The PDK used here is IHP SG13G2 with a modified .lib file: the timing, capacitance and power values were changed, while the .lef, .gds and wire RC files are unchanged. All results below are for the modified .lib, and differ from what the original PDK gives.

### src/rtl/minv_mdiv_seq_if.sv
// Host-side bus of the MINV_MDIV sequencer: operand request and result return.
//
// Handshake: the host raises start for one cycle with op_a/op_b/op_p/mode
// valid in that same cycle. The request is taken only while the sequencer is
// idle (busy=0 and done=0) and is silently dropped otherwise. busy is high from
// the cycle after an accepted start until the done cycle. done is a one-cycle
// pulse. res_x1/res_x2/res_flag are valid from done and are held until the
// next accepted start. timeout is meaningful only in the done cycle.
interface minv_mdiv_seq_if #(
    parameter int OP_W = 256
);
    logic            start;
    logic            mode;
    logic [OP_W-1:0] op_a;
    logic [OP_W-1:0] op_b;
    logic [OP_W-1:0] op_p;
    logic            busy;
    logic            done;
    logic            timeout;
    logic [OP_W-1:0] res_x1;
    logic [OP_W-1:0] res_x2;
    logic            res_flag;

    modport master (
        output start, mode, op_a, op_b, op_p,
        input  busy, done, timeout, res_x1, res_x2, res_flag
    );

    modport slave (
        input  start, mode, op_a, op_b, op_p,
        output busy, done, timeout, res_x1, res_x2, res_flag
    );
endinterface

### src/rtl/minv_mdiv_seq.sv
// Upstream sequencer for the MINV_MDIV engine. Streams a, p (and b in
// division mode) word-serially into the engine, pulses eng_en, waits for
// eng_rdy with a timeout, then reads x1/x2 back word-serially.
module minv_mdiv_seq #(
    parameter int WORD_W   = 16,
    parameter int N_WORDS  = 16,
    parameter int SETTLE   = 2,
    parameter int OUT_LAT  = 1,
    parameter int MAX_WAIT = 65535
) (
    input  logic              clk,
    input  logic              rst,
    minv_mdiv_seq_if.slave    host,
    output logic [WORD_W-1:0] eng_datain,
    output logic              eng_loada,
    output logic              eng_loadp,
    output logic              eng_loadb,
    output logic              eng_en,
    output logic              eng_mode,
    output logic              eng_outx1,
    output logic              eng_outx2,
    input  logic [WORD_W-1:0] eng_x1,
    input  logic [WORD_W-1:0] eng_x2,
    input  logic              eng_rdy,
    input  logic              eng_flag,
    output logic [3:0]        o_dbg_state
);
    localparam int OP_W    = WORD_W * N_WORDS;
    localparam int RD_N    = N_WORDS + OUT_LAT;
    localparam int CNT_M1  = (MAX_WAIT > RD_N) ? MAX_WAIT : RD_N;
    localparam int CNT_MAX = (CNT_M1 > SETTLE) ? CNT_M1 : SETTLE;
    localparam int CNT_W   = $clog2(CNT_MAX + 1);

    localparam logic [CNT_W-1:0] LD_LAST    = CNT_W'(N_WORDS - 1);
    localparam logic [CNT_W-1:0] WAIT_LAST  = CNT_W'(MAX_WAIT - 1);
    localparam logic [CNT_W-1:0] SET_LAST   = CNT_W'(SETTLE - 1);
    localparam logic [CNT_W-1:0] RD_LAST    = CNT_W'(RD_N - 1);
    localparam logic [CNT_W-1:0] CAP_FIRST  = CNT_W'(OUT_LAT);

    typedef enum logic [3:0] {
        S_IDLE   = 4'd0,
        S_LOAD_A = 4'd1,
        S_LOAD_P = 4'd2,
        S_LOAD_B = 4'd3,
        S_GO     = 4'd4,
        S_WAIT   = 4'd5,
        S_SETTLE = 4'd6,
        S_READ   = 4'd7,
        S_DONE   = 4'd8
    } state_t;

    state_t           r_state;
    state_t           w_next;
    logic [CNT_W-1:0] r_cnt;
    logic [OP_W-1:0]  r_a;
    logic [OP_W-1:0]  r_b;
    logic [OP_W-1:0]  r_p;
    logic             r_mode;
    logic [OP_W-1:0]  r_res_x1;
    logic [OP_W-1:0]  r_res_x2;
    logic             r_res_flag;
    logic             r_timeout;
    logic [OP_W-1:0]  w_op;
    logic [OP_W-1:0]  w_op_sh;
    logic             w_accept;

    assign w_accept = (r_state == S_IDLE) && host.start;

    // FSM state register; reset aborts any operation in flight.
    always_ff @(posedge clk) begin
        if (rst) r_state <= S_IDLE;
        else     r_state <= w_next;
    end

    // Next state plus engine strobes; the load word index is the shared counter.
    always_comb begin
        w_next     = r_state;
        w_op       = r_a;
        eng_loada  = 1'b0;
        eng_loadp  = 1'b0;
        eng_loadb  = 1'b0;
        eng_en     = 1'b0;
        eng_outx1  = 1'b0;
        eng_outx2  = 1'b0;
        case (r_state)
            S_IDLE:   if (host.start) w_next = S_LOAD_A;
            S_LOAD_A: begin
                eng_loada = 1'b1;
                w_op      = r_a;
                if (r_cnt == LD_LAST) w_next = S_LOAD_P;
            end
            S_LOAD_P: begin
                eng_loadp = 1'b1;
                w_op      = r_p;
                if (r_cnt == LD_LAST) w_next = r_mode ? S_GO : S_LOAD_B;
            end
            S_LOAD_B: begin
                eng_loadb = 1'b1;
                w_op      = r_b;
                if (r_cnt == LD_LAST) w_next = S_GO;
            end
            S_GO: begin
                eng_en = 1'b1;
                w_next = S_WAIT;
            end
            S_WAIT: begin
                if (eng_rdy)                 w_next = (SETTLE == 0) ? S_READ : S_SETTLE;
                else if (r_cnt == WAIT_LAST) w_next = S_DONE;
            end
            S_SETTLE: if (r_cnt == SET_LAST) w_next = S_READ;
            S_READ: begin
                eng_outx1 = 1'b1;
                eng_outx2 = 1'b1;
                if (r_cnt == RD_LAST) w_next = S_DONE;
            end
            S_DONE:   w_next = S_IDLE;
            default:  w_next = S_IDLE;
        endcase
        w_op_sh    = w_op >> (int'(r_cnt) * WORD_W);
        eng_datain = (eng_loada || eng_loadp || eng_loadb) ? w_op_sh[WORD_W-1:0] : '0;
    end

    // Phase counter: restarts at every state change, so each phase counts from 0.
    always_ff @(posedge clk) begin
        if (rst)                    r_cnt <= '0;
        else if (w_next != r_state) r_cnt <= '0;
        else if (r_state != S_IDLE) r_cnt <= r_cnt + 1'b1;
    end

    // Operand shadows, result collection, flag and timeout capture.
    always_ff @(posedge clk) begin
        if (rst) begin
            r_a        <= '0;
            r_b        <= '0;
            r_p        <= '0;
            r_mode     <= 1'b0;
            r_res_x1   <= '0;
            r_res_x2   <= '0;
            r_res_flag <= 1'b0;
            r_timeout  <= 1'b0;
        end else begin
            if (w_accept) begin
                r_a        <= host.op_a;
                r_b        <= host.op_b;
                r_p        <= host.op_p;
                r_mode     <= host.mode;
                r_res_x1   <= '0;
                r_res_x2   <= '0;
                r_res_flag <= 1'b0;
                r_timeout  <= 1'b0;
            end
            if (r_state == S_WAIT) begin
                if (eng_rdy) begin
                    r_res_flag <= eng_flag;
                end else if (r_cnt == WAIT_LAST) begin
                    r_timeout <= 1'b1;
                    r_res_x1  <= '0;
                    r_res_x2  <= '0;
                end
            end
            // Words arrive LS-first; shifting in from the top leaves word 0 at [WORD_W-1:0].
            if (r_state == S_READ && r_cnt >= CAP_FIRST) begin
                r_res_x1 <= {eng_x1, r_res_x1[OP_W-1:WORD_W]};
                r_res_x2 <= {eng_x2, r_res_x2[OP_W-1:WORD_W]};
            end
        end
    end

    assign eng_mode      = r_mode;
    assign host.busy     = (r_state != S_IDLE) && (r_state != S_DONE);
    assign host.done     = (r_state == S_DONE);
    assign host.timeout  = r_timeout && (r_state == S_DONE);
    assign host.res_x1   = r_res_x1;
    assign host.res_x2   = r_res_x2;
    assign host.res_flag = r_res_flag;
    assign o_dbg_state   = r_state;
endmodule
### src/flat_wrapper.sv
// flat-port wrapper written by rule: the top's interface ports become plain ports
module minv_mdiv_seq_flat 
#(
    parameter int WORD_W   = 16,
    parameter int N_WORDS  = 16,
    parameter int SETTLE   = 2,
    parameter int OUT_LAT  = 1,
    parameter int MAX_WAIT = 65535
)
  (clk, rst, eng_datain, eng_loada, eng_loadp, eng_loadb, eng_en, eng_mode, eng_outx1, eng_outx2, eng_x1, eng_x2, eng_rdy, eng_flag, o_dbg_state, host_start, host_mode, host_op_a, host_op_b, host_op_p, host_busy, host_done, host_timeout, host_res_x1, host_res_x2, host_res_flag);
  minv_mdiv_seq_if host_i ();
  input  logic clk;
  input  logic rst;
  output logic [WORD_W-1:0] eng_datain;
  output logic eng_loada;
  output logic eng_loadp;
  output logic eng_loadb;
  output logic eng_en;
  output logic eng_mode;
  output logic eng_outx1;
  output logic eng_outx2;
  input  logic [WORD_W-1:0] eng_x1;
  input  logic [WORD_W-1:0] eng_x2;
  input  logic eng_rdy;
  input  logic eng_flag;
  output logic [3:0] o_dbg_state;
  input wire logic [$bits(host_i.start)-1:0] host_start;
  input wire logic [$bits(host_i.mode)-1:0] host_mode;
  input wire logic [$bits(host_i.op_a)-1:0] host_op_a;
  input wire logic [$bits(host_i.op_b)-1:0] host_op_b;
  input wire logic [$bits(host_i.op_p)-1:0] host_op_p;
  output wire logic [$bits(host_i.busy)-1:0] host_busy;
  output wire logic [$bits(host_i.done)-1:0] host_done;
  output wire logic [$bits(host_i.timeout)-1:0] host_timeout;
  output wire logic [$bits(host_i.res_x1)-1:0] host_res_x1;
  output wire logic [$bits(host_i.res_x2)-1:0] host_res_x2;
  output wire logic [$bits(host_i.res_flag)-1:0] host_res_flag;
  assign host_i.start = host_start;
  assign host_i.mode = host_mode;
  assign host_i.op_a = host_op_a;
  assign host_i.op_b = host_op_b;
  assign host_i.op_p = host_op_p;
  assign host_busy = host_i.busy;
  assign host_done = host_i.done;
  assign host_timeout = host_i.timeout;
  assign host_res_x1 = host_i.res_x1;
  assign host_res_x2 = host_i.res_x2;
  assign host_res_flag = host_i.res_flag;
  minv_mdiv_seq #(.WORD_W(WORD_W), .N_WORDS(N_WORDS), .SETTLE(SETTLE), .OUT_LAT(OUT_LAT), .MAX_WAIT(MAX_WAIT)) u_core (.clk(clk), .rst(rst), .host(host_i), .eng_datain(eng_datain), .eng_loada(eng_loada), .eng_loadp(eng_loadp), .eng_loadb(eng_loadb), .eng_en(eng_en), .eng_mode(eng_mode), .eng_outx1(eng_outx1), .eng_outx2(eng_outx2), .eng_x1(eng_x1), .eng_x2(eng_x2), .eng_rdy(eng_rdy), .eng_flag(eng_flag), .o_dbg_state(o_dbg_state));
endmodule
### config.mk
export PLATFORM = ihp-sg13g2
export DESIGN_NAME = minv_mdiv_seq_flat
export DESIGN_NICKNAME = d
export VERILOG_FILES = /design/src/rtl/minv_mdiv_seq_if.sv /design/src/rtl/minv_mdiv_seq.sv /design/src/flat_wrapper.sv
export SDC_FILE = /design/constraint.sdc
export NUM_CORES = 2
export LEC_CHECK = 0
export BUFFER_PORTS_ARGS = -buffer_cell sg13g2_buf_2
export CAP_MARGIN = 5
export CORE_AREA = 20 20 552 555
export DETAILED_ROUTE_END_ITERATION = 8
export DIE_AREA = 0 0 572 575
export LIB_FILES = /design/modified/sg13g2_stdcell_typ_1p20V_25C.lib
export SKIP_CTS_REPAIR_TIMING = 1
export SYNTH_ARGS = -nofsm -noshare
export SYNTH_HDL_FRONTEND = slang
export SYNTH_SLANG_ARGS = --single-unit
### constraint.sdc
create_clock -name clk -period 1.7 [get_ports clk]
set_input_delay 0.085 -clock clk [delete_from_list [all_inputs] [get_ports clk]]
set_output_delay 0.085 -clock clk [all_outputs]
set_load 0.01 [all_outputs]
### ihp-sg13g2_excerpts/config.mk
# From ihp-sg13g2/config.mk (excerpt)
# The design's config.mk overrides what is set with ?=.
export DONT_USE_CELLS += \
sg13g2_lgcp_1 \
sg13g2_sighold \
sg13g2_slgcp_1 \
sg13g2_dfrbp_2
export IO_PLACER_V ?= Metal2
export IO_PLACER_H ?= Metal3
export CORE_MARGIN ?= 17.5
export PLACE_DENSITY ?= 0.65
export MIN_ROUTING_LAYER    ?= Metal2
export MAX_ROUTING_LAYER    ?= Metal5
### ihp-sg13g2_excerpts/tech.lef
# From ihp-sg13g2/lef/sg13g2_tech.lef (excerpt)
LAYER Metal2
  TYPE ROUTING ;
  DIRECTION VERTICAL ;
  PITCH 0.48 ;
  WIDTH 0.20 ;
END Metal2
LAYER Metal3
  TYPE ROUTING ;
  DIRECTION HORIZONTAL ;
  PITCH 0.42 ;
  WIDTH 0.20 ;
END Metal3
LAYER Metal4
  TYPE ROUTING ;
  DIRECTION VERTICAL ;
  PITCH 0.48 ;
  WIDTH 0.20 ;
END Metal4
LAYER Metal5
  TYPE ROUTING ;
  DIRECTION HORIZONTAL ;
  PITCH 0.42 ;
  WIDTH 0.20 ;
END Metal5
# From ihp-sg13g2/lef/sg13g2_stdcell.lef (excerpt)
SITE CoreSite
  CLASS CORE ;
  SIZE 0.48 BY 3.78 ;
END CoreSite
### ihp-sg13g2_excerpts/setRC.tcl
# From ihp-sg13g2/setRC.tcl (excerpt)
# Resistance in kohm and capacitance in pF, per um of wire. Final timing uses extracted values instead.
set_layer_rc -layer Metal2 -resistance 2.53519E-03 -capacitance 1.69121E-04
set_layer_rc -layer Metal3 -resistance 1.54329E-03 -capacitance 1.82832E-04
set_layer_rc -layer Metal4 -resistance 6.31424E-04 -capacitance 1.66454E-04
set_layer_rc -layer Metal5 -resistance 6.84051E-04 -capacitance 8.57431E-05
set_wire_rc -signal -resistance 2.07259E-03 -capacitance 1.73072E-04
set_wire_rc -clock -resistance 2.48603E-03 -capacitance 1.44812E-04
### ihp-sg13g2_excerpts/modified/cells.lib
/* Modified .lib (not the original IHP SG13G2 values) */
/* An excerpt, not the whole library; the values are the modified ones that the flow read. It holds,
   for a selection of cell families, the type with the most total area after synthesis. Some cells
   of the worst setup path after layout are included. Some of that path's arcs have their delay
   table, with only the index points near the path's slews and loads. Of an arc's conditions, only
   those that set its delay on the path are kept. The other tables are samples, cut to their first
   index points. Other cells, attributes and tables are omitted. */
/* /design/modified/sg13g2_stdcell_typ_1p20V_25C.lib (modified) */
library (sg13g2_stdcell_typ_1p20V_25C) {
  delay_model : table_lookup;
  capacitive_load_unit (1,pf);
  leakage_power_unit : "1pW";
  time_unit : "1ns";
  voltage_unit : "1V";
  input_threshold_pct_fall : 50;
  input_threshold_pct_rise : 50;
  nom_voltage : 1.2;
  output_threshold_pct_fall : 50;
  output_threshold_pct_rise : 50;
  slew_lower_threshold_pct_fall : 20;
  slew_lower_threshold_pct_rise : 20;
  slew_upper_threshold_pct_fall : 80;
  slew_upper_threshold_pct_rise : 80;
  power_lut_template (POWER_7x7ds1) {
    variable_1 : input_transition_time;
    variable_2 : total_output_net_capacitance;
  }
  lu_table_template (TIMING_DELAY_7x7ds1) {
    variable_1 : input_net_transition;
    variable_2 : total_output_net_capacitance;
  }
  power_lut_template (passive_POWER_7x1ds1) {
    variable_1 : input_transition_time;
  }
  cell (sg13g2_a21oi_1) {
    area : 9.072;
    cell_leakage_power : 203.769;
    pin (Y) {
      direction : "output";
      function : "!((A1*A2)+B1)";
      internal_power () {
        related_pin : "B1";
        rise_power (POWER_7x7ds1) {
          index_1 ("0.0186, 0.0966, 0.174");
          index_2 ("0.001, 0.0234, 0.039");
          values ( \
            "0.00238116, 0.00285625, 0.00281243", \
            "0.00231805, 0.00259201, 0.00264301", \
            "0.00248156, 0.00251073, 0.00257391" \
          );
        }
      }
    }
    pin (A1) {
      direction : "input";
      capacitance : 0.00220016;
    }
    pin (A2) {
      direction : "input";
      capacitance : 0.00222613;
    }
    pin (B1) {
      direction : "input";
      capacitance : 0.00210115;
    }
  }
  cell (sg13g2_a22oi_1) {
    area : 10.8486;
    pin (Y) {
      direction : "output";
      function : "!((A1*A2)+(B1*B2))";
      timing () {
        related_pin : "B2";
        timing_sense : negative_unate;
        timing_type : combinational;
        when : "(A1 * !A2)";
        cell_rise (TIMING_DELAY_7x7ds1) {
          index_1 ("0.0186, 0.0966");
          index_2 ("0.001, 0.0234");
          values ( \
            "0.042034, 0.155911", \
            "0.0659777, 0.186322" \
          );
        }
      }
    }
    pin (A1) {
      direction : "input";
      capacitance : 0.00226564;
    }
    pin (A2) {
      direction : "input";
      capacitance : 0.00225985;
    }
    pin (B1) {
      direction : "input";
      capacitance : 0.00221765;
    }
    pin (B2) {
      direction : "input";
      capacitance : 0.00220123;
    }
  }
  cell (sg13g2_and2_1) {
    area : 9.072;
    cell_leakage_power : 216.048;
    pin (X) {
      direction : "output";
      function : "(A*B)";
    }
    pin (A) {
      direction : "input";
      capacitance : 0.00183064;
    }
    pin (B) {
      direction : "input";
      capacitance : 0.00182601;
    }
  }
  cell (sg13g2_and2_2) {
    area : 10.8864;
    pin (X) {
      direction : "output";
      function : "(A*B)";
      timing () {
        related_pin : "B";
        timing_sense : positive_unate;
        timing_type : combinational;
        cell_rise (TIMING_DELAY_7x7ds1) {
          index_1 ("0.0186, 0.0966, 0.174");
          index_2 ("0.001, 0.0468");
          values ( \
            "0.0665139, 0.126448", \
            "0.0923892, 0.152867", \
            "0.111348, 0.173177" \
          );
        }
      }
    }
    pin (A) {
      direction : "input";
      capacitance : 0.00182782;
    }
    pin (B) {
      direction : "input";
      capacitance : 0.00183832;
    }
  }
  cell (sg13g2_buf_16) {
    area : 45.36;
    pin (X) {
      direction : "output";
      function : "A";
      timing () {
        related_pin : "A";
        timing_sense : positive_unate;
        timing_type : combinational;
        cell_rise (TIMING_DELAY_7x7ds1) {
          index_1 ("0.0186, 0.0966");
          index_2 ("0.001, 0.3744, 0.624");
          values ( \
            "0.057089, 0.132541, 0.177483", \
            "0.0954822, 0.172152, 0.216999" \
          );
        }
      }
    }
    pin (A) {
      direction : "input";
      capacitance : 0.0155154;
    }
  }
  cell (sg13g2_buf_2) {
    area : 9.072;
    cell_leakage_power : 254.163;
    pin (X) {
      direction : "output";
      function : "A";
    }
    pin (A) {
      direction : "input";
      capacitance : 0.00238353;
    }
  }
  cell (sg13g2_dfrbpq_1) {
    area : 48.9888;
    cell_leakage_power : 495.201;
    pin (Q) {
      direction : "output";
      function : "IQ";
    }
    pin (CLK) {
      direction : "input";
      capacitance : 0.00238192;
      internal_power () {
        rise_power (passive_POWER_7x1ds1) {
          index_1 ("0.0186, 0.0966, 0.174");
          values ( \
            "0.0146922, 0.0141785, 0.0142136" \
          );
        }
      }
    }
    pin (D) {
      direction : "input";
      capacitance : 0.00122087;
    }
    pin (RESET_B) {
      direction : "input";
      capacitance : 0.00437453;
    }
    ff (IQ,IQN) {
      clear : "RESET_B'";
      clocked_on : "CLK";
      next_state : "D";
    }
  }
  cell (sg13g2_dfrbpq_2) {
    area : 50.8032;
    pin (Q) {
      direction : "output";
      function : "IQ";
      timing () {
        related_pin : "CLK";
        timing_sense : non_unate;
        timing_type : rising_edge;
        cell_fall (TIMING_DELAY_7x7ds1) {
          index_1 ("0.0186, 0.0966");
          index_2 ("0.001, 0.0468, 0.078");
          values ( \
            "0.138441, 0.19021, 0.219309", \
            "0.16963, 0.221339, 0.25047" \
          );
        }
      }
    }
    pin (CLK) {
      direction : "input";
      capacitance : 0.00238999;
    }
    pin (D) {
      direction : "input";
      capacitance : 0.00122402;
    }
    pin (RESET_B) {
      direction : "input";
      capacitance : 0.00441242;
    }
    ff (IQ,IQN) {
      clear : "RESET_B'";
      clocked_on : "CLK";
      next_state : "D";
    }
  }
  cell (sg13g2_inv_1) {
    area : 5.4432;
    cell_leakage_power : 85.0543;
    pin (Y) {
      direction : "output";
      function : "!(A)";
      timing () {
        related_pin : "A";
        timing_sense : negative_unate;
        timing_type : combinational;
        cell_rise (TIMING_DELAY_7x7ds1) {
          index_1 ("0.0186, 0.0966, 0.174");
          index_2 ("0.001, 0.0234");
          values ( \
            "0.0141896, 0.0585789", \
            "0.027485, 0.0878915", \
            "0.0341269, 0.111111" \
          );
        }
      }
    }
    pin (A) {
      direction : "input";
      capacitance : 0.00223661;
    }
  }
  cell (sg13g2_mux2_1) {
    area : 18.144;
    cell_leakage_power : 335.021;
    pin (X) {
      direction : "output";
      function : "(!S*A0)+(S*A1)";
      timing () {
        related_pin : "S";
        timing_sense : negative_unate;
        timing_type : combinational;
        when : "(A0 * !A1)";
        cell_fall (TIMING_DELAY_7x7ds1) {
          index_1 ("0.0186, 0.0966");
          index_2 ("0.001, 0.0234");
          values ( \
            "0.0942528, 0.139185", \
            "0.116955, 0.161838" \
          );
        }
      }
    }
    pin (A0) {
      direction : "input";
      capacitance : 0.00269713;
    }
    pin (A1) {
      direction : "input";
      capacitance : 0.00279807;
    }
    pin (S) {
      direction : "input";
      capacitance : 0.0048988;
    }
  }
  cell (sg13g2_nand2_1) {
    area : 7.2576;
    cell_leakage_power : 124.306;
    pin (Y) {
      direction : "output";
      function : "!(A*B)";
      internal_power () {
        related_pin : "B";
        rise_power (POWER_7x7ds1) {
          index_1 ("0.0186, 0.0966, 0.174");
          index_2 ("0.001, 0.0234, 0.039");
          values ( \
            "0.00285804, 0.00307421, 0.00303805", \
            "0.00263453, 0.00287476, 0.00288238", \
            "0.00280498, 0.00278441, 0.00283878" \
          );
        }
      }
    }
    pin (A) {
      direction : "input";
      capacitance : 0.00219331;
    }
    pin (B) {
      direction : "input";
      capacitance : 0.00226337;
    }
  }
  cell (sg13g2_nand4_1) {
    area : 10.8864;
    pin (Y) {
      direction : "output";
      function : "!(A*B*C*D)";
      timing () {
        related_pin : "A";
        timing_sense : negative_unate;
        timing_type : combinational;
        cell_fall (TIMING_DELAY_7x7ds1) {
          index_1 ("0.174, 0.3294, 0.6408");
          index_2 ("0.001, 0.0234");
          values ( \
            "0.106788, 0.317882", \
            "0.134468, 0.380965", \
            "0.175022, 0.481284" \
          );
        }
      }
    }
    pin (A) {
      direction : "input";
      capacitance : 0.00218198;
    }
    pin (B) {
      direction : "input";
      capacitance : 0.00228786;
    }
    pin (C) {
      direction : "input";
      capacitance : 0.00230209;
    }
    pin (D) {
      direction : "input";
      capacitance : 0.0022795;
    }
  }
  cell (sg13g2_nor2_2) {
    area : 10.8864;
    cell_leakage_power : 250.45;
    pin (Y) {
      direction : "output";
      function : "!(A+B)";
      timing () {
        related_pin : "A";
        timing_sense : negative_unate;
        timing_type : combinational;
        cell_rise (TIMING_DELAY_7x7ds1) {
          index_1 ("0.0186, 0.0966, 0.174");
          index_2 ("0.001, 0.0234");
          values ( \
            "0.0378188, 0.101955", \
            "0.060219, 0.131422", \
            "0.0716068, 0.154301" \
          );
        }
      }
    }
    pin (A) {
      direction : "input";
      capacitance : 0.00400429;
    }
    pin (B) {
      direction : "input";
      capacitance : 0.00386698;
    }
  }
  cell (sg13g2_o21ai_1) {
    area : 9.072;
    cell_leakage_power : 206.423;
    pin (Y) {
      direction : "output";
      function : "!((A1+A2)*B1)";
      timing () {
        related_pin : "A1";
        timing_sense : negative_unate;
        timing_type : combinational;
        cell_rise (TIMING_DELAY_7x7ds1) {
          index_1 ("0.0186, 0.0966, 0.174");
          index_2 ("0.001, 0.0234, 0.039");
          values ( \
            "0.0641678, 0.214682, 0.317745", \
            "0.0915344, 0.245791, 0.349125", \
            "0.109329, 0.272414, 0.376127" \
          );
        }
      }
    }
    pin (A1) {
      direction : "input";
      capacitance : 0.00262981;
    }
    pin (A2) {
      direction : "input";
      capacitance : 0.00260567;
    }
    pin (B1) {
      direction : "input";
      capacitance : 0.00250351;
    }
  }
  cell (sg13g2_or2_1) {
    area : 9.072;
    cell_leakage_power : 109.15;
    pin (X) {
      direction : "output";
      function : "(A+B)";
      timing () {
        related_pin : "A";
        timing_sense : positive_unate;
        timing_type : combinational;
        cell_rise (TIMING_DELAY_7x7ds1) {
          index_1 ("0.0186, 0.0966");
          index_2 ("0.001, 0.0234");
          values ( \
            "0.0428387, 0.0929792", \
            "0.0710831, 0.121621" \
          );
        }
      }
    }
    pin (A) {
      direction : "input";
      capacitance : 0.001975;
    }
    pin (B) {
      direction : "input";
      capacitance : 0.0018377;
    }
  }
  cell (sg13g2_tiehi) {
    area : 7.2576;
    cell_leakage_power : 95.2284;
    pin (L_HI) {
      direction : "output";
      function : "1";
    }
  }
  cell (sg13g2_xnor2_1) {
    area : 14.5152;
    cell_leakage_power : 245.406;
    pin (Y) {
      direction : "output";
      function : "!(A^B)";
      timing () {
        related_pin : "A";
        timing_sense : non_unate;
        timing_type : combinational;
        cell_rise (TIMING_DELAY_7x7ds1) {
          index_1 ("0.0186, 0.0966, 0.174");
          index_2 ("0.001, 0.0234, 0.039");
          values ( \
            "0.0429729, 0.147268, 0.218314", \
            "0.0647309, 0.172681, 0.244014", \
            "0.0782473, 0.19463, 0.26658" \
          );
        }
      }
    }
    pin (A) {
      direction : "input";
      capacitance : 0.00505961;
    }
    pin (B) {
      direction : "input";
      capacitance : 0.00457948;
    }
  }
}
Results with the modified .lib:
# [The excerpt's cells in the synthesized netlist]
[synth_cells_by_type] cell="dfrbpq_1" count=1303 area_um2=63832.4
[synth_cells_by_type] cell="nand2_1" count=1594 area_um2=11568.6
[synth_cells_by_type] cell="a21oi_1" count=818 area_um2=7420.9
[synth_cells_by_type] cell="a22oi_1" count=598 area_um2=6487.5
[synth_cells_by_type] cell="mux2_1" count=247 area_um2=4481.6
[synth_cells_by_type] cell="nor2_2" count=281 area_um2=3059.1
[synth_cells_by_type] cell="buf_2" count=221 area_um2=2004.9
[synth_cells_by_type] cell="buf_16" count=34 area_um2=1542.2
[synth_cells_by_type] cell="o21ai_1" count=45 area_um2=408.2
[synth_cells_by_type] cell="nand4_1" count=19 area_um2=206.8
[synth_cells_by_type] cell="and2_1" count=18 area_um2=163.3
[synth_cells_by_type] cell="xnor2_1" count=10 area_um2=145.2
[synth_cells_by_type] cell="or2_1" count=8 area_um2=72.6
[synth_cells_by_type] cell="inv_1" count=13 area_um2=70.8
[synth_cells_by_type] cell="tiehi" count=1 area_um2=7.3
[synth_cells_by_type] cell="other types (25)" count=854 area_um2=10920.9
[synth_cells_by_type] cell="total" count=6064 area_um2=112392.2

# [Slew, load and delay along the final worst setup path]
# With extracted wires. A load is pins plus wire; the timer also models wire resistance, so a delay can differ from the table's value at that load.
[layout_launch] path_type="register -> output" launch_clock_arrival_ns=0.4232
[layout_path_arcs] cell="dfrbpq_2" pins="CLK->Q" edge_in_out="rise->fall" input_wire_delay_ns=0.0000 input_transition_ns=0.0251 fanout=5 output_load_pF=0.0187 arc_delay_ns=0.1610 out_arrival_ns=0.5842
[layout_path_arcs] cell="nor2_2" pins="A->Y" edge_in_out="fall->rise" input_wire_delay_ns=0.0002 input_transition_ns=0.0344 fanout=2 output_load_pF=0.0064 arc_delay_ns=0.0581 out_arrival_ns=0.6425
[layout_path_arcs] cell="and2_2" pins="B->X" edge_in_out="rise->rise" input_wire_delay_ns=0.0000 input_transition_ns=0.0446 fanout=2 output_load_pF=0.0312 arc_delay_ns=0.1146 out_arrival_ns=0.7572
[layout_path_arcs] cell="buf_8" pins="A->X" edge_in_out="rise->rise" input_wire_delay_ns=0.0007 input_transition_ns=0.0614 fanout=5 output_load_pF=0.0565 arc_delay_ns=0.0995 out_arrival_ns=0.8574
[layout_path_arcs] cell="buf_16" pins="A->X" edge_in_out="rise->rise" input_wire_delay_ns=0.0022 input_transition_ns=0.0424 fanout=7 output_load_pF=0.0537 arc_delay_ns=0.0791 out_arrival_ns=0.9386
[layout_path_arcs] cell="mux2_1" pins="S->X" edge_in_out="rise->fall" input_wire_delay_ns=0.0018 input_transition_ns=0.0282 fanout=1 output_load_pF=0.0159 arc_delay_ns=0.1268 out_arrival_ns=1.0672
[layout_path_arcs] cell="a22oi_1" pins="B1->Y" edge_in_out="fall->rise" input_wire_delay_ns=0.0004 input_transition_ns=0.0495 fanout=1 output_load_pF=0.0297 arc_delay_ns=0.2058 out_arrival_ns=1.2733
[layout_path_arcs] cell="nand4_1" pins="A->Y" edge_in_out="rise->fall" input_wire_delay_ns=0.0012 input_transition_ns=0.2369 fanout=1 output_load_pF=0.0160 arc_delay_ns=0.2690 out_arrival_ns=1.5434
[layout_path_arcs] cell="buf_1" pins="A->X" edge_in_out="fall->fall" input_wire_delay_ns=0.0004 input_transition_ns=0.2406 fanout=1 output_load_pF=0.0060 arc_delay_ns=0.1332 out_arrival_ns=1.6770
[layout_path_arcs] cell="a22oi_1" pins="B2->Y" edge_in_out="fall->rise" input_wire_delay_ns=0.0001 input_transition_ns=0.0361 fanout=1 output_load_pF=0.0082 arc_delay_ns=0.0845 out_arrival_ns=1.7616
[layout_path_arcs] cell="a21oi_2" pins="A1->Y" edge_in_out="rise->fall" input_wire_delay_ns=0.0001 input_transition_ns=0.0963 fanout=1 output_load_pF=0.0412 arc_delay_ns=0.1381 out_arrival_ns=1.8999
[layout_path_arcs] cell="buf_2" pins="A->X" edge_in_out="fall->fall" input_wire_delay_ns=0.0019 input_transition_ns=0.1218 fanout=1 output_load_pF=0.0186 arc_delay_ns=0.1319 out_arrival_ns=2.0337
[layout_capture] t_arrival_ns=2.0341 required_time_ns=1.6150 setup_slack_ns=-0.4191

Results with the modified .lib:
==> impl_metrics.json <==
{
  "metal2_length_mm": 189,
  "highest_layer": "Metal5",
  "rsz0062_at_grt": "true",
  "hpwlAfterDp_mm": 308,
  "start_kind": "flip-flop",
  "via_per_inst": 6.10,
  "cts_tree": "done",
  "synth-main-ff-cell": "dfrbpq_1",
  "grt_pass1_vias": 55497,
  "grt_overflow": 0,
  "vias": 62613,
  "ys_types": 40,
  "cts_buffer_depth": 4,
  "yosysWarnings": 1,
  "critPathKind": "reg -> out",
  "finalCritPeriodShare_pct": 125,
  "rows": 140,
  "post-route-min-period_ns": 2.12,
  "reg2reg_to": "u_core.r_a[153]",
  "worstHoldPathType": "in -> reg",
  "rr_worst_depth": 12,
  "status": "finished with violations",
  "fanout_violations": 1,
  "tightest_slew_ns": 0.335,
  "drt-initial-drc-count": 5403,
  "ir_worst_vdd_mv": 16.5,
  "p_leak_nw": 13800,
  "required_ns": 1.62,
  "detail-route-antenna-nets": 0,
  "die-area_mm2": 0.329,
  "tapCellCount": 0,
  "finalSetupViolCount": 76,
  "synth_area_mm2": 0.112,
  "end_kind": "output port",
  "syn_to_final_growth_pct": 44.1,
  "violations": "fanout limit, setup timing",
  "netlist_top_cells_area": "dfrbpq_1 (57%), nand2_1 (10%), a21oi_1 (6.6%)",
  "htreeDepth": 5,
  "r2r_start": "u_core.o_dbg_state[0]",
  "whs_path_depth": 4,
  "hold_viol_final": 0,
  "fp.dieW_um": 572,
  "portBuffers": 1348,
  "final_nets": 11066,
  "start_util_pct": 39.9,
  "critPathMaxFanout": 7,
  "gp_congestion": 0.653,
  "synth_top_area_share_pct": 56.8,
  "grt_max_degree": 17,
  "netlist_instances": 6064,
  "drt_wl_total_mm": 402,
  "drive_gt1_share_pct": 22.1,
  "avgSynthCellArea_um2": 18.5,
  "cts_root_buffer": "buf_16",
  "fin_util_pct": 57.5,
  "clkSinkCount": 1303,
  "cp.arrival_ns": 2.03,
  "ioPinCount": 1349,
  "drcViolationCount": 0,
  "drt_pre_antenna_iters": 5,
  "cts_buffers": 212,
  "ys_seq_area_share_pct": 56.8,
  "skew_ns": 0.0362,
  "clock_latency_ns": 0.46,
  "antenna_found_initial": 11,
  "grt_usage_pct": 13.6,
  "fmax_ghz": 0.472,
  "slew-limit-headroom_pct": 86.6,
  "ys_seq_elements": 1303,
  "yosysTopAreaCell": "dfrbpq_1",
  "die_h_um": 575,
  "path_clk_slew_ns": 0.03,
  "wl_metal3_mm": 176,
  "power.density_mw_per_mm2": 555,
  "maxCapViolCount": 0,
  "grt_pass1_wl_mm": 493,
  "setup_ws_ns": -0.419,
  "r2r_slack_ns": -0.17,
  "finalMaxSlewViolations": 0,
  "routedWlPerCell_um": 39.2,
  "metal4WireLength_mm": 35.6,
  "hold-path-endpoint": "u_core.r_b[241]",
  "dp_slack_ns": -0.150,
  "worst_hold_startpoint": "host_op_b[241]",
  "coreArea_mm2": 0.281
}
-- per-stage QoR --
step / cell area [um^2] / cells / power, W / hold slack [ns] / TNS [ns]
after floorplan: 122000 / 7366 / 0.0608 / 0.174 / 0
after global placement: 136000 / 9136 / 0.0629 / 0.234 / -1.05
after detailed placement: 136000 / 9139 / 0.0630 / 0.238 / -4.35
after CTS: 146000 / 9355 / 0.0881 / -0.467 / -12.95
after global routing: 162000 / 10264 / 0.0914 / -0.0276 / -28.88
final: 162000 / 10265 / 0.0899 / 0.198 / -7.67
-- where the power goes --
group | total [W] | internal (W) | switching (W)
logic | 0.00682 | 0.00345 | 0.00337
clock network | 0.0256 | 0.0166 | 0.00902
registers | 0.0574 | 0.0570 | 0.000420
total | 0.0899 | 0.0770 | 0.0128
-- critical path: stages, from the launching register on --
cell	delay [ns]
dfrbpq_2	0.16
nor2_2	0.06
and2_2	0.11
buf_8	0.10
buf_16	0.08
mux2_1	0.13
a22oi_1	0.21
nand4_1	0.27
buf_1	0.13
a22oi_1	0.08
a21oi_2	0.14
buf_2	0.13
-- cells in the final DEF (no fill, tap or decap), types with 13 or more instances in the layout --
cell / instances
nand2b_1: 14
nor3_2: 17
dfrbpq_1: 1297
a21oi_1: 804
nor2_2: 290
nand2_1: 1588
inv_1: 13
buf_1: 705
a21oi_2: 15
mux2_1: 238
a22oi_1: 598
buf_4: 63
tiehi: 1303
buf_16: 226
dlygate4sd3_1: 882
nand3_1: 25
nor2b_1: 17
buf_2: 1476
buf_8: 135
nor2_1: 283
nand4_1: 19
mux4_1: 86
and2_1: 17
o21ai_1: 45
-- synthesized netlist by cell type, types with 6 or more instances --
library cell and instances:
nor2_1 292, nand2_1 1594, a21oi_1 818, nor4_1 10
nor3_1 20, buf_4 92, nand4_1 19, buf_16 34
a221oi_1 10, nor2_2 281, mux4_1 86, dfrbpq_1 1303
inv_1 13, xnor2_1 10, mux2_1 247, o21ai_1 45
a22oi_1 598, buf_2 221, buf_8 53, and2_1 18
nand2b_1 16, or2_1 8, nor2b_1 23, nor4_2 6
nand3_1 25, buf_1 191
-- cell families after synthesis --
| kind of cell | Yosys count | share of synthesized area, % |
|---|---|---|
| and+or+nand+nor | 2334 | 16.5 |
| AOI/OAI and AO/OA | 1474 | 12.9 |
| DFF | 1303 | 56.8 |
| buffers and inverters | 605 | 6.76 |
| muxes | 333 | 6.90 |
| xor gates and xnor gates | 14 | 0.181 |
| other | 1 | 0.00646 |
-- per-layer routing --
metal	track usage (%)	up-vias
Metal5	0.0439	-
Metal2	31.6	29823
Metal1	-	29137
Metal3	22.9	3553
Metal4	0.541	100
-- how the worst max path moves through the flow --
stage	start	end	slack [ns]
after floorplan	u_core.r_cnt[11]	u_core.host.res_x1[175]	0.35
after global placement	u_core.o_dbg_state[3]	eng_datain[11]	-0.21
after detailed placement	u_core.o_dbg_state[3]	eng_datain[13]	-0.15
after CTS	u_core.o_dbg_state[3]	eng_datain[13]	-0.77
after global routing	u_core.o_dbg_state[0]	eng_datain[6]	-0.62
final	u_core.o_dbg_state[2]	eng_datain[10]	-0.42
-- final cells by class --
| class | instances | area (um^2) |
|---|---|---|
| fillers | 14061 | 119000 |
| flip-flops and latches | 1303 | 63800 |
| multi-input cells | 4155 | 41300 |
| repair buffers | 3271 | 37500 |
| clock buffers | 216 | 9760 |
| tie cells | 1303 | 9460 |
| inverters | 14 | 78.0 |
| diodes | 3 | 16.3 |
-- state kept, by name, summed over array words and instances (netlist names), 4 cells and up --
| signal | count |
|---|---|
| u_core.host.res_x2 | 256 |
| u_core.r_b | 256 |
| u_core.host.res_x1 | 256 |
| u_core.o_dbg_state | 4 |
| u_core.r_p | 256 |
| u_core.r_cnt | 16 |
| u_core.r_a | 256 |
Note: power is estimated with default switching activity, not from simulation.
